==> config.mk <==
export PLATFORM = asap7
export DESIGN_NAME = pwm_gen_multi
export DESIGN_NICKNAME = d
export VERILOG_FILES = /design/src/rtl/pwm_gen_multi.sv
export SDC_FILE = /design/constraint.sdc
export NUM_CORES = 1
export LEC_CHECK = 0
export BUFFER_PORTS_ARGS = -buffer_cell BUFx4_ASAP7_75t_R
export CORE_ASPECT_RATIO = 0.8
export CORE_UTILIZATION = 60
export CORNER = BC
export DETAILED_ROUTE_END_ITERATION = 8
export PLACE_DENSITY = 0.89
export SETUP_SLACK_MARGIN = 5.0
export SYNTH_ARGS = -nofsm -noshare
export SYNTH_HDL_FRONTEND = slang
export SYNTH_SLANG_ARGS = --single-unit
==> constraint.sdc <==
# times in ps, capacitances in fF
create_clock -name clk -period 520 [get_ports clk]
set_input_delay 26 -clock clk [delete_from_list [all_inputs] [get_ports clk]]
set_output_delay 26 -clock clk [all_outputs]
set_load 5 [all_outputs]
==> src/rtl/pwm_gen_multi.sv <==
// Multi-channel PWM generator: shared period counter, per-channel duty stepped by inc/dec edges,
// shadowed so a new duty only applies at a period boundary. Define PWM_CENTER_ALIGN_EN for up/down counting.
module pwm_gen_multi #(
  parameter int N_CH      = 2,
  parameter int WIDTH     = 8,
  parameter int PERIOD    = 10,
  parameter int STEP      = 1,
  parameter int DUTY_INIT = 5
) (
  input  logic                    clk,
  input  logic                    rst_n,
  input  logic                    en,
  input  logic [N_CH-1:0]         increase_duty,
  input  logic [N_CH-1:0]         decrease_duty,
  output logic [N_CH-1:0]         pwm_out,
  output logic [N_CH*WIDTH-1:0]   duty_o,
  output logic                    period_start
);

  localparam logic [WIDTH-1:0] PER_W  = WIDTH'(PERIOD);
  localparam logic [WIDTH-1:0] LAST_W = WIDTH'(PERIOD - 1);
  localparam logic [WIDTH-1:0] STEP_W = WIDTH'(STEP);
  localparam logic [WIDTH-1:0] INIT_W = WIDTH'(DUTY_INIT);

  // Extra bit on the sum keeps the saturation compare from overflowing.
  function automatic logic [WIDTH-1:0] duty_up(input logic [WIDTH-1:0] d);
    logic [WIDTH:0] sum;
    sum = {1'b0, d} + {1'b0, STEP_W};
    if (sum > {1'b0, PER_W}) return PER_W;
    else                     return sum[WIDTH-1:0];
  endfunction

  function automatic logic [WIDTH-1:0] duty_dn(input logic [WIDTH-1:0] d);
    if (d < STEP_W) return '0;
    else            return d - STEP_W;
  endfunction

  logic [WIDTH-1:0] cnt;
  logic [WIDTH-1:0] cnt_nxt;
  logic             at_start;
  logic             load_shadow;
  logic [WIDTH-1:0] duty_req [N_CH];
  logic [WIDTH-1:0] duty_act [N_CH];
  logic [N_CH-1:0]  prev_inc;
  logic [N_CH-1:0]  prev_dec;
  logic [N_CH-1:0]  inc_edge;
  logic [N_CH-1:0]  dec_edge;

  assign inc_edge = increase_duty & ~prev_inc;
  assign dec_edge = decrease_duty & ~prev_dec;

`ifdef PWM_CENTER_ALIGN_EN
  logic dir_up;
  logic dir_up_nxt;

  // Each end value is held for one extra cycle while the direction flips.
  always_comb begin
    cnt_nxt    = cnt;
    dir_up_nxt = dir_up;
    if (!en) begin
      cnt_nxt    = '0;
      dir_up_nxt = 1'b1;
    end else if (dir_up) begin
      if (cnt == LAST_W) dir_up_nxt = 1'b0;
      else               cnt_nxt    = cnt + WIDTH'(1);
    end else begin
      if (cnt == '0) dir_up_nxt = 1'b1;
      else           cnt_nxt    = cnt - WIDTH'(1);
    end
  end

  assign at_start    = (cnt == '0) && dir_up;
  assign load_shadow = !en || ((cnt == '0) && !dir_up);

  always_ff @(posedge clk or negedge rst_n) begin
    if (!rst_n) dir_up <= 1'b1;
    else        dir_up <= dir_up_nxt;
  end
`else
  always_comb begin
    cnt_nxt = '0;
    if (en && (cnt != LAST_W)) cnt_nxt = cnt + WIDTH'(1);
  end

  assign at_start    = (cnt == '0);
  assign load_shadow = !en || (cnt == LAST_W);
`endif

  always_ff @(posedge clk or negedge rst_n) begin
    if (!rst_n) begin
      cnt          <= '0;
      period_start <= 1'b0;
      pwm_out      <= '0;
      prev_inc     <= '0;
      prev_dec     <= '0;
      for (int i = 0; i < N_CH; i++) begin
        duty_req[i] <= INIT_W;
        duty_act[i] <= INIT_W;
      end
    end else begin
      cnt          <= cnt_nxt;
      period_start <= en & at_start;
      prev_inc     <= increase_duty;
      prev_dec     <= decrease_duty;
      for (int i = 0; i < N_CH; i++) begin
        if (inc_edge[i] && !dec_edge[i])      duty_req[i] <= duty_up(duty_req[i]);
        else if (dec_edge[i] && !inc_edge[i]) duty_req[i] <= duty_dn(duty_req[i]);
        if (load_shadow) duty_act[i] <= duty_req[i];
        pwm_out[i] <= en && (cnt < duty_act[i]);
      end
    end
  end

  for (genvar g = 0; g < N_CH; g++) begin : g_duty_o
    assign duty_o[g*WIDTH +: WIDTH] = duty_req[g];
  end

endmodule

==> out/metrics.yaml, run 1 <==
setup_path:
  start_kind: "register"
  cp.arrival_ps: 246
  crit_fanout: 39
  crit_required_ps: 548
  path_class: "register to register"
  cp-end-kind: "register"
clock_tree:
  ctsHtreeMaxLevel: 2
  cts.reportedPaths.clkPinSlew_ps: 30
  cts_root_buffer: "BUFx2"
  cts_tree: "built"
  cts.path.max_buffers: 2
  numCtsBuffers: 5
  cts.sink_count: 47
  clock_latency_ps: 41
  cts-resized-gates: 0
layout:
  fin_cells: 411
  fillers: 321
  antennaDiodeCount: 0
  drive_gt1_share_pct: 28.4
  nNetsFinal: 365
  utilization_pct: 72.9
  area_delta_synth_final_pct: 15.4
sta:
  finalCritPeriodShare_pct: 41.9
  setup_viol: 0
  hold_viol_final: 0
  tns_ps: 0
  worstMarginPinSlew_ps: 125
  clock_skew_ps: 3.62
  fin_crit_ps: 218
  fmax_ghz: 4.59
  grt_setup_unrepaired: "no"
  slew_viol_final: 0
  slew_headroom_pct: 61.0
  hold_slack_ps: 4.75
power:
  p_leak_nw: 24.0
  power_density_nw_per_um2: 10200
  vdd.ir_drop.worst_mv: 2.53
  p_total_uw: 477
logic_synthesis:
  yosys.area_share.adder_pct: 0
  synth-seq-area-share_pct: 44.0
  synth_comb_area_leader: "simple AND/OR/NAND/NOR gates"
  synthSimpleGateAreaFrac_pct: 23.5
  synth-compound-area-share_pct: 22.7
  synth_xor_area_share_pct: 2.81
  synth_cells: 283
  synthesis.area_um2: 40.5
  yosysUniqueCellTypes: 37
  syn_avg_cell_area_um2: 0.143
  ys_ff_latch: 47
  yosys_warnings: 1
detailed_routing:
  num_vias: 2893
  dr.pass1.iters: 2
  avgRoutedWirePerCell_um: 1.74
  drt_iter0_drc: 57
  wl_um: 715
  antenna_left: 0
  drc_errors: 0
  viasPerCell: 7.04
placed_design:
  portBuffers: 25
  dp_hpwl_um: 529
  routabilityCongestion: 0.525
  dp.cells: 394
global_routing:
  grt_pass1_wl_um: 1170
  grt_max_degree: 48
  grtUsageTotal_pct: 8.49
  grt_util_m2_pct: 21.5
  grt.busiest_layer: "M2"
  grt-ovfl-total: 0
  grt_pass1_vias: 2546
  grt_use_m3_pct: 15.8
  grt_use_m4_pct: 2.49
floorplan:
  fp.coreArea_um2: 64.1
  chipHeight_um: 9.35
  num_rows: 26
  die-area_um2: 105
  die_x_um: 11.2
  start_util_pct: 63.2
  pin_count: 26
flow_run:
  maxCapViolCount: 0
run_status:
  status: "complete, no violations"
min_path:
  hp-class: "primary input to register"
==> cell families after synthesis <==
family,Yosys count
simple gates,102
compound gates,80
flops,47
buf+inv,46
xor+xnor,7
other cells,1
==> worst max-delay path, stage by stage, from the launching register on <==
cell,delay [ps]
DFFASRHQNx1,60
AND4x1,31
NAND2x1,7
OA21x2,56
NAND2x1,22
OA21x2,18
==> layer usage <==
layer / vias up / wire, µm / part of all wire, %
M1: 1073 / - / -
M3: 234 / 347 / 49
M5: 0 / 15 / 2.1
M4: 19 / 91 / 13
M6: 0 / 0 / 0
M2: 1567 / 260 / 36
M7: - / 0 / 0
==> metrics by stage <==
step	area [µm²]	setup slack, ps
2_1_floorplan	42.5	343
3_3_place_gp	45.3	315
3_5_place_dp	45.3	312
4_1_cts	46.7	307
5_1_grt	46.7	296
6_report	46.7	302
==> cells in the mapped netlist (all sizes together) <==
cell       number  area, µm²
XOR2            1      0.160
AOI21           5      0.583
NOR2            8      0.700
AOI22           2      0.292
TIEHI           1     0.0437
OAI22           4      0.583
DFFASRHQN      47       17.8
AND5            3      0.525
AO32            1      0.117
XNOR2           6      0.977
OR2             5      0.437
AOI221          1      0.204
NAND2          33       2.89
OA211           6      0.700
OA222           2      0.350
BUF            12       1.28
AND2           10      0.875
AO21           20       1.75
AND4            7      0.744
AO22            4      0.525
OA21           20       2.04
INV            34       1.52
AOI211          4      0.700
AND3           21       1.97
OA22            2      0.292
OAI21           9       1.05
OR3            15       1.37
==> layout by cell type (no fill, tap or decap) <==
cell type,Yosys,routed
AOI221x1,1,1
BUFx4,0,25
AND3x1,19,19
AND3x2,1,1
OA21x2,20,20
AND2x2,10,10
XNOR2x1,1,1
OR3x2,1,1
OA222x2,2,2
DFFASRHQNx1,47,47
XOR2x2,1,1
OAI22x1,4,4
TIEHIx1,1,47
INVx1,32,32
AOI21x1,5,5
BUFx2,4,15
AOI22x1,2,2
AO32x1,1,1
OR2x2,5,5
AOI211x1,4,4
BUFx8,0,2
AND4x1,5,5
NOR2x1,8,8
OA211x2,6,6
AND4x2,2,2
OR3x4,1,1
AO21x1,20,20
INVx2,2,2
AO22x1,4,4
OAI21x1,9,9
AND5x2,1,1
OR3x1,13,13
NAND2x1,33,33
XNOR2x2,5,5
OA22x2,2,2
AND5x1,2,2
AND3x4,1,1
==> report_power, final <==
part           leakage [nW]  total, mW  internal, mW  switching, mW
Sequential             5.31      0.197         0.146         0.0506
Clock                 0.565     0.0754        0.0328         0.0426
Combinational          18.1      0.205         0.102          0.103
Total                  24.0      0.477         0.281          0.196
==> repair_timing <==
| action | in CTS | in global routing |
|---|---|---|
| hold buffers | 9 | 0 |
| hold endpoints to repair | 20 | 0 |
| setup buffers | 0 | 0 |
==> final cells by class <==
cell class | instances | area [µm²] | area share [%]
Timing Repair Buffer | 34 | 3.21 | 6.86
Sequential cell | 47 | 17.8 | 38.1
Inverter | 34 | 1.52 | 3.24
Clock buffer | 8 | 0.787 | 1.68
Multi-Input combinational cell | 189 | 19.8 | 42.4
Tie cell | 47 | 2.06 | 4.40
Tap cell | 52 | 1.52 | 3.24
==> flip-flops by register name (all words and copies together) (netlist names) <==
signal,flops
period_start,1
prev_dec,2
duty_o,16
cnt,8
pwm_out,2
duty_act,16
prev_inc,2
==> path summary, 6_finish.rpt <==
| check | start | depth (start not counted) | slack (ps) | end |
|---|---|---|---|---|
| max in group asynchronous | rst_n | 2 | 460 | duty_act[8] |
| hold reg to reg | duty_o[13] | 1 | 48 | duty_o[13] |
| hold / removal | en | 2 | 5 | cnt[0] |
| min in group asynchronous | rst_n | 2 | 7 | prev_dec[1] |
| setup reg to reg | cnt[4] | 5 | 302 | duty_act[4] |
| setup / recovery | cnt[4] | 5 | 302 | duty_act[4] |
(Power assumes the default switching activity.)
==> inputs of run 2 (changes only) <==
- clock period: 520 -> 210 ps (I/O delays scaled with it)
==> run 2 against run 1 <==
Effect of this change: flip-flop and latch count unchanged; total power rose to 2.5 times the previous value; first-iteration DRC count up 67%; sequential power up 130%; utilization rose by 2.2 points; non-clock buffer count increased by 17; combinational power grew to 2.8 times the previous value; die area unchanged; critical path type unchanged.
==> out/metrics.yaml, run 2 (synthesis results as in run 1) <==
layout:
  drive_gt1_share_pct: 31.6
  final_cell_mix: "DFFASRHQNx1, TIEHIx1, NAND2x1"
  final_area_um2: 48.2
  area_delta_synth_final_pct: 18.9
  antennaDiodeCount: 0
  utilization_pct: 75.2
  nNetsFinal: 382
sta:
  slew_headroom_pct: 58.5
  hold_viol_final: 0
  worstMarginPinSlew_ps: 133
  grt_setup_unrepaired: "no"
  finalCritPeriodShare_pct: 91.0
  clock_skew_ps: 5.22
  tns_ps: 0
  slew_viol_final: 0
  fmax_ghz: 5.23
  setup_viol: 0
  fin_crit_ps: 191
clock_tree:
  cts.reportedPaths.clkPinSlew_ps: 32
  cts_root_buffer: "BUFx2"
  cts.path.max_buffers: 2
  cts_tree: "built"
  cts.sink_count: 47
  post_cts.repair.setup_buffers: 0
  numCtsBuffers: 5
  clock_latency_ps: 41
  ctsHtreeMaxLevel: 2
detailed_routing:
  viasPerCell: 7.02
  dr.pass1.iters: 4
  antenna_left: 0
  avgRoutedWirePerCell_um: 1.71
  wl_um: 734
  drt_iter0_drc: 95
  num_vias: 3003
  drc_errors: 0
floorplan:
  num_rows: 26
  die-area_um2: 105
  pin_count: 26
  die_x_um: 11.2
  start_util_pct: 63.2
  chipHeight_um: 9.35
  fp.coreArea_um2: 64.1
setup_path:
  reg2reg_slack_ps: 19
  reg2reg_depth: 6
  cp.arrival_ps: 218
  crit_fanout: 39
  r2r-start: "cnt[1]"
  r2r-end: "duty_act[7]"
  endpoint: "duty_act[7]"
  cp_cell_sequence: "AND4x1 -> NAND2x1 -> OA21x2 -> BUFx6f -> NAND2x1 -> OA21x2"
  slowest_delay_ps: 57
  cp-end-kind: "register"
  crit_path_start: "cnt[1]"
  start_kind: "register"
  cpMaxStageDelayCell: "DFFASRHQNx1"
  crit_required_ps: 237
  path_class: "register to register"
placed_design:
  portBuffers: 25
  routabilityCongestion: 0.527
  place_area_um2: 46.1
  dp_hpwl_um: 540
global_routing:
  grt-ovfl-total: 0
  grt_pass1_wl_um: 1200
  grt_pass1_vias: 2628
  grt_max_degree: 40
  grtUsageTotal_pct: 8.78
power:
  vdd.ir_drop.worst_mv: 5.83
  p_leak_nw: 25.3
  power_density_nw_per_um2: 25000
run_status:
  status: "complete, no violations"
min_path:
  hp-class: "primary input to register"
  worstHoldStart: "en"
flow_run:
  maxCapViolCount: 0
-- run 2: changes by cell type in the layout (fill, tap and decap cells not counted), sizes merged --
cell,delta
BUF,+17
-- run 2: area by class of cell --
class | instances | area [µm²]
timing repair buffer | 51 | 4.64
sequential | 47 | 17.8
inverter | 34 | 1.52
fill | 311 | 15.9
multi-input combinational | 189 | 19.8
tie | 47 | 2.06
tap | 52 | 1.52
clock buffer | 8 | 0.787
-- run 2: report_power, final --
part,switching [mW],internal (mW),leakage (nW),total (mW)
logic,0.292,0.273,19.4,0.565
clock network,0.102,0.0813,0.565,0.183
registers,0.0934,0.363,5.31,0.456
total,0.487,0.717,25.3,1.20
-- run 2: worst max-delay path: cells and delay by family, from the launching register on --
family / cells / cell delay, ps
flip-flops: 1 / 57
AO/OA/AOI/OAI: 2 / 35
AND/OR/NAND/NOR: 3 / 52
buffers and inverters: 1 / 23
-- run 2: routing by layer --
metal  part of all wire [%]  up-vias  track usage, %  routed length, µm
M1                        -     1107               -                  -
M2                       36     1629            21.3                267
M3                       49      242            17.5                361
M4                       12       25            2.34                 91
M5                      1.8        0            1.57                 13
M6                        0        0               0                  0
M7                        0        -               0                  0
-- run 2: through the flow --
| stage | setup WS, ps | total power, mW | hold slack (ps) | std cells |
|---|---|---|---|---|
| final | 19.0 | 1.20 | 1.19 | 428 |
| after global placement | 30.4 | 1.01 | 18.1 | 403 |
| after detailed placement | 28.1 | 1.02 | 18.2 | 403 |
| after floorplan | 33.4 | 0.923 | -15.3 | 329 |
| after global routing | 16.1 | 1.24 | 0.602 | 428 |
| after CTS | 23.3 | 1.20 | 1.38 | 428 |
-- run 2: timing repair --
item | in CTS | in global routing
resized for setup | 0 | 0
hold buffers | 17 | 0
endpoints found under the hold margin | 53 | 0
-- run 2: worst min-delay path by stage --
stage	endpoint	slack, ps	depth (start not counted)
after floorplan	duty_act[0]	-15	0
after global placement	prev_dec[0]	18	1
after detailed placement	prev_dec[0]	18	1
after CTS	cnt[0]	1	3
after global routing	cnt[0]	0.6	3
final	pwm_out[1]	1	4
==> inputs of run 3 (changes only) <==
- PLACE_DENSITY: 0.89 -> 0.92
- REMOVE_ABC_BUFFERS: not set -> 1
==> run 3 against run 2 <==
Effect of this change: clock power is essentially flat; die area stayed put; total power rose by 0.25%; final cell count rose by 0.23%; combinational power about the same; utilization rose by 0.11 points; sequential share of layout area decreased by 0.056 points; non-clock buffer count is 1 higher; critical endpoint is now duty_act[14]; largest cell class unchanged; largest power group unchanged; highest routed layer unchanged.
==> out/metrics.yaml, run 3 (synthesis results as in run 1) <==
floorplan:
  num_rows: 26
  pin_count: 26
  chipHeight_um: 9.35
  fp.coreArea_um2: 64.1
  die_x_um: 11.2
  die-area_um2: 105
  start_util_pct: 63.2
detailed_routing:
  avgRoutedWirePerCell_um: 1.71
  viasPerCell: 6.89
  m4_length_um: 83
  wl_m3_um: 363
  drc_errors: 0
  wl_um: 735
  num_vias: 2956
  dr.pass1.iters: 3
  drt_iter0_drc: 123
  antenna_left: 0
  wl_m2_um: 276
clock_tree:
  cts_tree: "built"
  clock_latency_ps: 42
  cts_root_buffer: "BUFx2"
  cts.sink_count: 47
  cts.reportedPaths.clkPinSlew_ps: 30
  cts-resized-gates: 0
  cts.path.max_buffers: 2
  post_cts.repair.setup_buffers: 0
  postCtsHoldBufs: 18
  numCtsBuffers: 5
  ctsHtreeMaxLevel: 2
layout:
  antennaDiodeCount: 0
  drive_gt1_share_pct: 31.8
  multi_input_comb_area_um2: 19.8
  final_cell_mix: "DFFASRHQNx1, TIEHIx1, NAND2x1"
  nNetsFinal: 383
  regArea_um2: 17.8
  area_delta_synth_final_pct: 19.1
  fillers: 311
  utilization_pct: 75.3
global_routing:
  grt_use_m4_pct: 2.92
  grt-ovfl-total: 0
  grt_use_m3_pct: 16.8
  grtUsageTotal_pct: 9.15
  grt_util_m2_pct: 23.1
  grt.busiest_layer: "M2"
  grt_pass1_vias: 2638
  grt_pass1_wl_um: 1220
  grt_max_degree: 40
setup_path:
  crit_path_start: "cnt[1]"
  cp-end-kind: "register"
  r2r-start: "cnt[1]"
  r2r-end: "duty_act[14]"
  slowest_delay_ps: 58
  path_class: "register to register"
  cp.depth: 6
  start_kind: "register"
  crit_required_ps: 239
  cp_cell_sequence: "AND4x1 -> NAND2x1 -> OA21x2 -> BUFx6f -> NAND2x1 -> OA21x2"
  crit_fanout: 39
  path_delay_family: "flip-flops"
  reg2reg_depth: 6
  reg2reg_slack_ps: 19
  cp.arrival_ps: 220
  endpoint: "duty_act[14]"
  cpMaxStageDelayCell: "DFFASRHQNx1"
  cp.buffers_inverters: 1
sta:
  grt_setup_unrepaired: "no"
  worstMarginPinSlew_ps: 130
  slew_headroom_pct: 59.3
  finalCritPeriodShare_pct: 91.1
  setup_ws_ps: 18.7
  fmax_ghz: 5.23
  setup_viol: 0
  tns_ps: 0
  hold_viol_final: 0
  clock_skew_ps: 3.68
  slew_viol_final: 0
  fin_crit_ps: 191
flow_run:
  maxCapViolCount: 0
run_status:
  status: "complete, no violations"
placed_design:
  dp_hpwl_um: 541
  routabilityCongestion: 0.549
  portBuffers: 25
  dpl_worst_slack_ps: 25.6
power:
  p_leak_nw: 25.3
  vdd.ir_drop.worst_mv: 4.91
  power_density_nw_per_um2: 25000
min_path:
  hp-class: "primary input to register"
[run 3: tightest hold or removal path, cell delays in order]
cell      delay, ps
BUFx2            10
BUFx4            19
INVx1             9
AOI211x1          8
[run 3: through the flow]
stage | std cells | area [µm²] | hold slack (ps) | power (mW)
final | 429 | 48.2 | 2.05 | 1.21
after global routing | 429 | 48.2 | 1.04 | 1.24
after CTS | 429 | 48.2 | 1.69 | 1.21
after detailed placement | 403 | 46.1 | 18.3 | 1.02
after global placement | 403 | 46.1 | 18.2 | 1.01
after floorplan | 317 | 41.2 | -15.3 | 0.874
[run 3: worst min path at each step]
stage / from / to / slack (ps) / cells after the start
3_3_place_gp: decrease_duty[0] / prev_dec[0] / 18 / 1
2_1_floorplan: rst_n / duty_act[0] / -15 / 0
4_1_cts: en / pwm_out[1] / 2 / 4
3_5_place_dp: decrease_duty[0] / prev_dec[0] / 18 / 1
6_report: en / pwm_out[1] / 2 / 4
5_1_grt: en / pwm_out[1] / 1 / 4
[run 3: final cells by class]
| class | count | share of cell area (%) |
|---|---|---|
| clock buffer | 8 | 1.63 |
| timing repair buffer | 52 | 9.76 |
| tie | 47 | 4.26 |
| multi-input combinational | 189 | 41.1 |
| inverter | 34 | 3.14 |
| tap | 52 | 3.14 |
| sequential | 47 | 36.9 |
[run 3: per-layer routing]
layer | share of wire, % | up-vias
M2 | 38 | 1621
M3 | 49 | 211
M6 | 0 | 0
M7 | 0 | -
M1 | - | 1109
M4 | 11 | 15
M5 | 1.6 | 0
[run 3: power by group]
group,switching (mW),internal (mW),total (mW)
sequential,0.0937,0.363,0.456
combinational,0.292,0.273,0.565
clock,0.104,0.0812,0.185
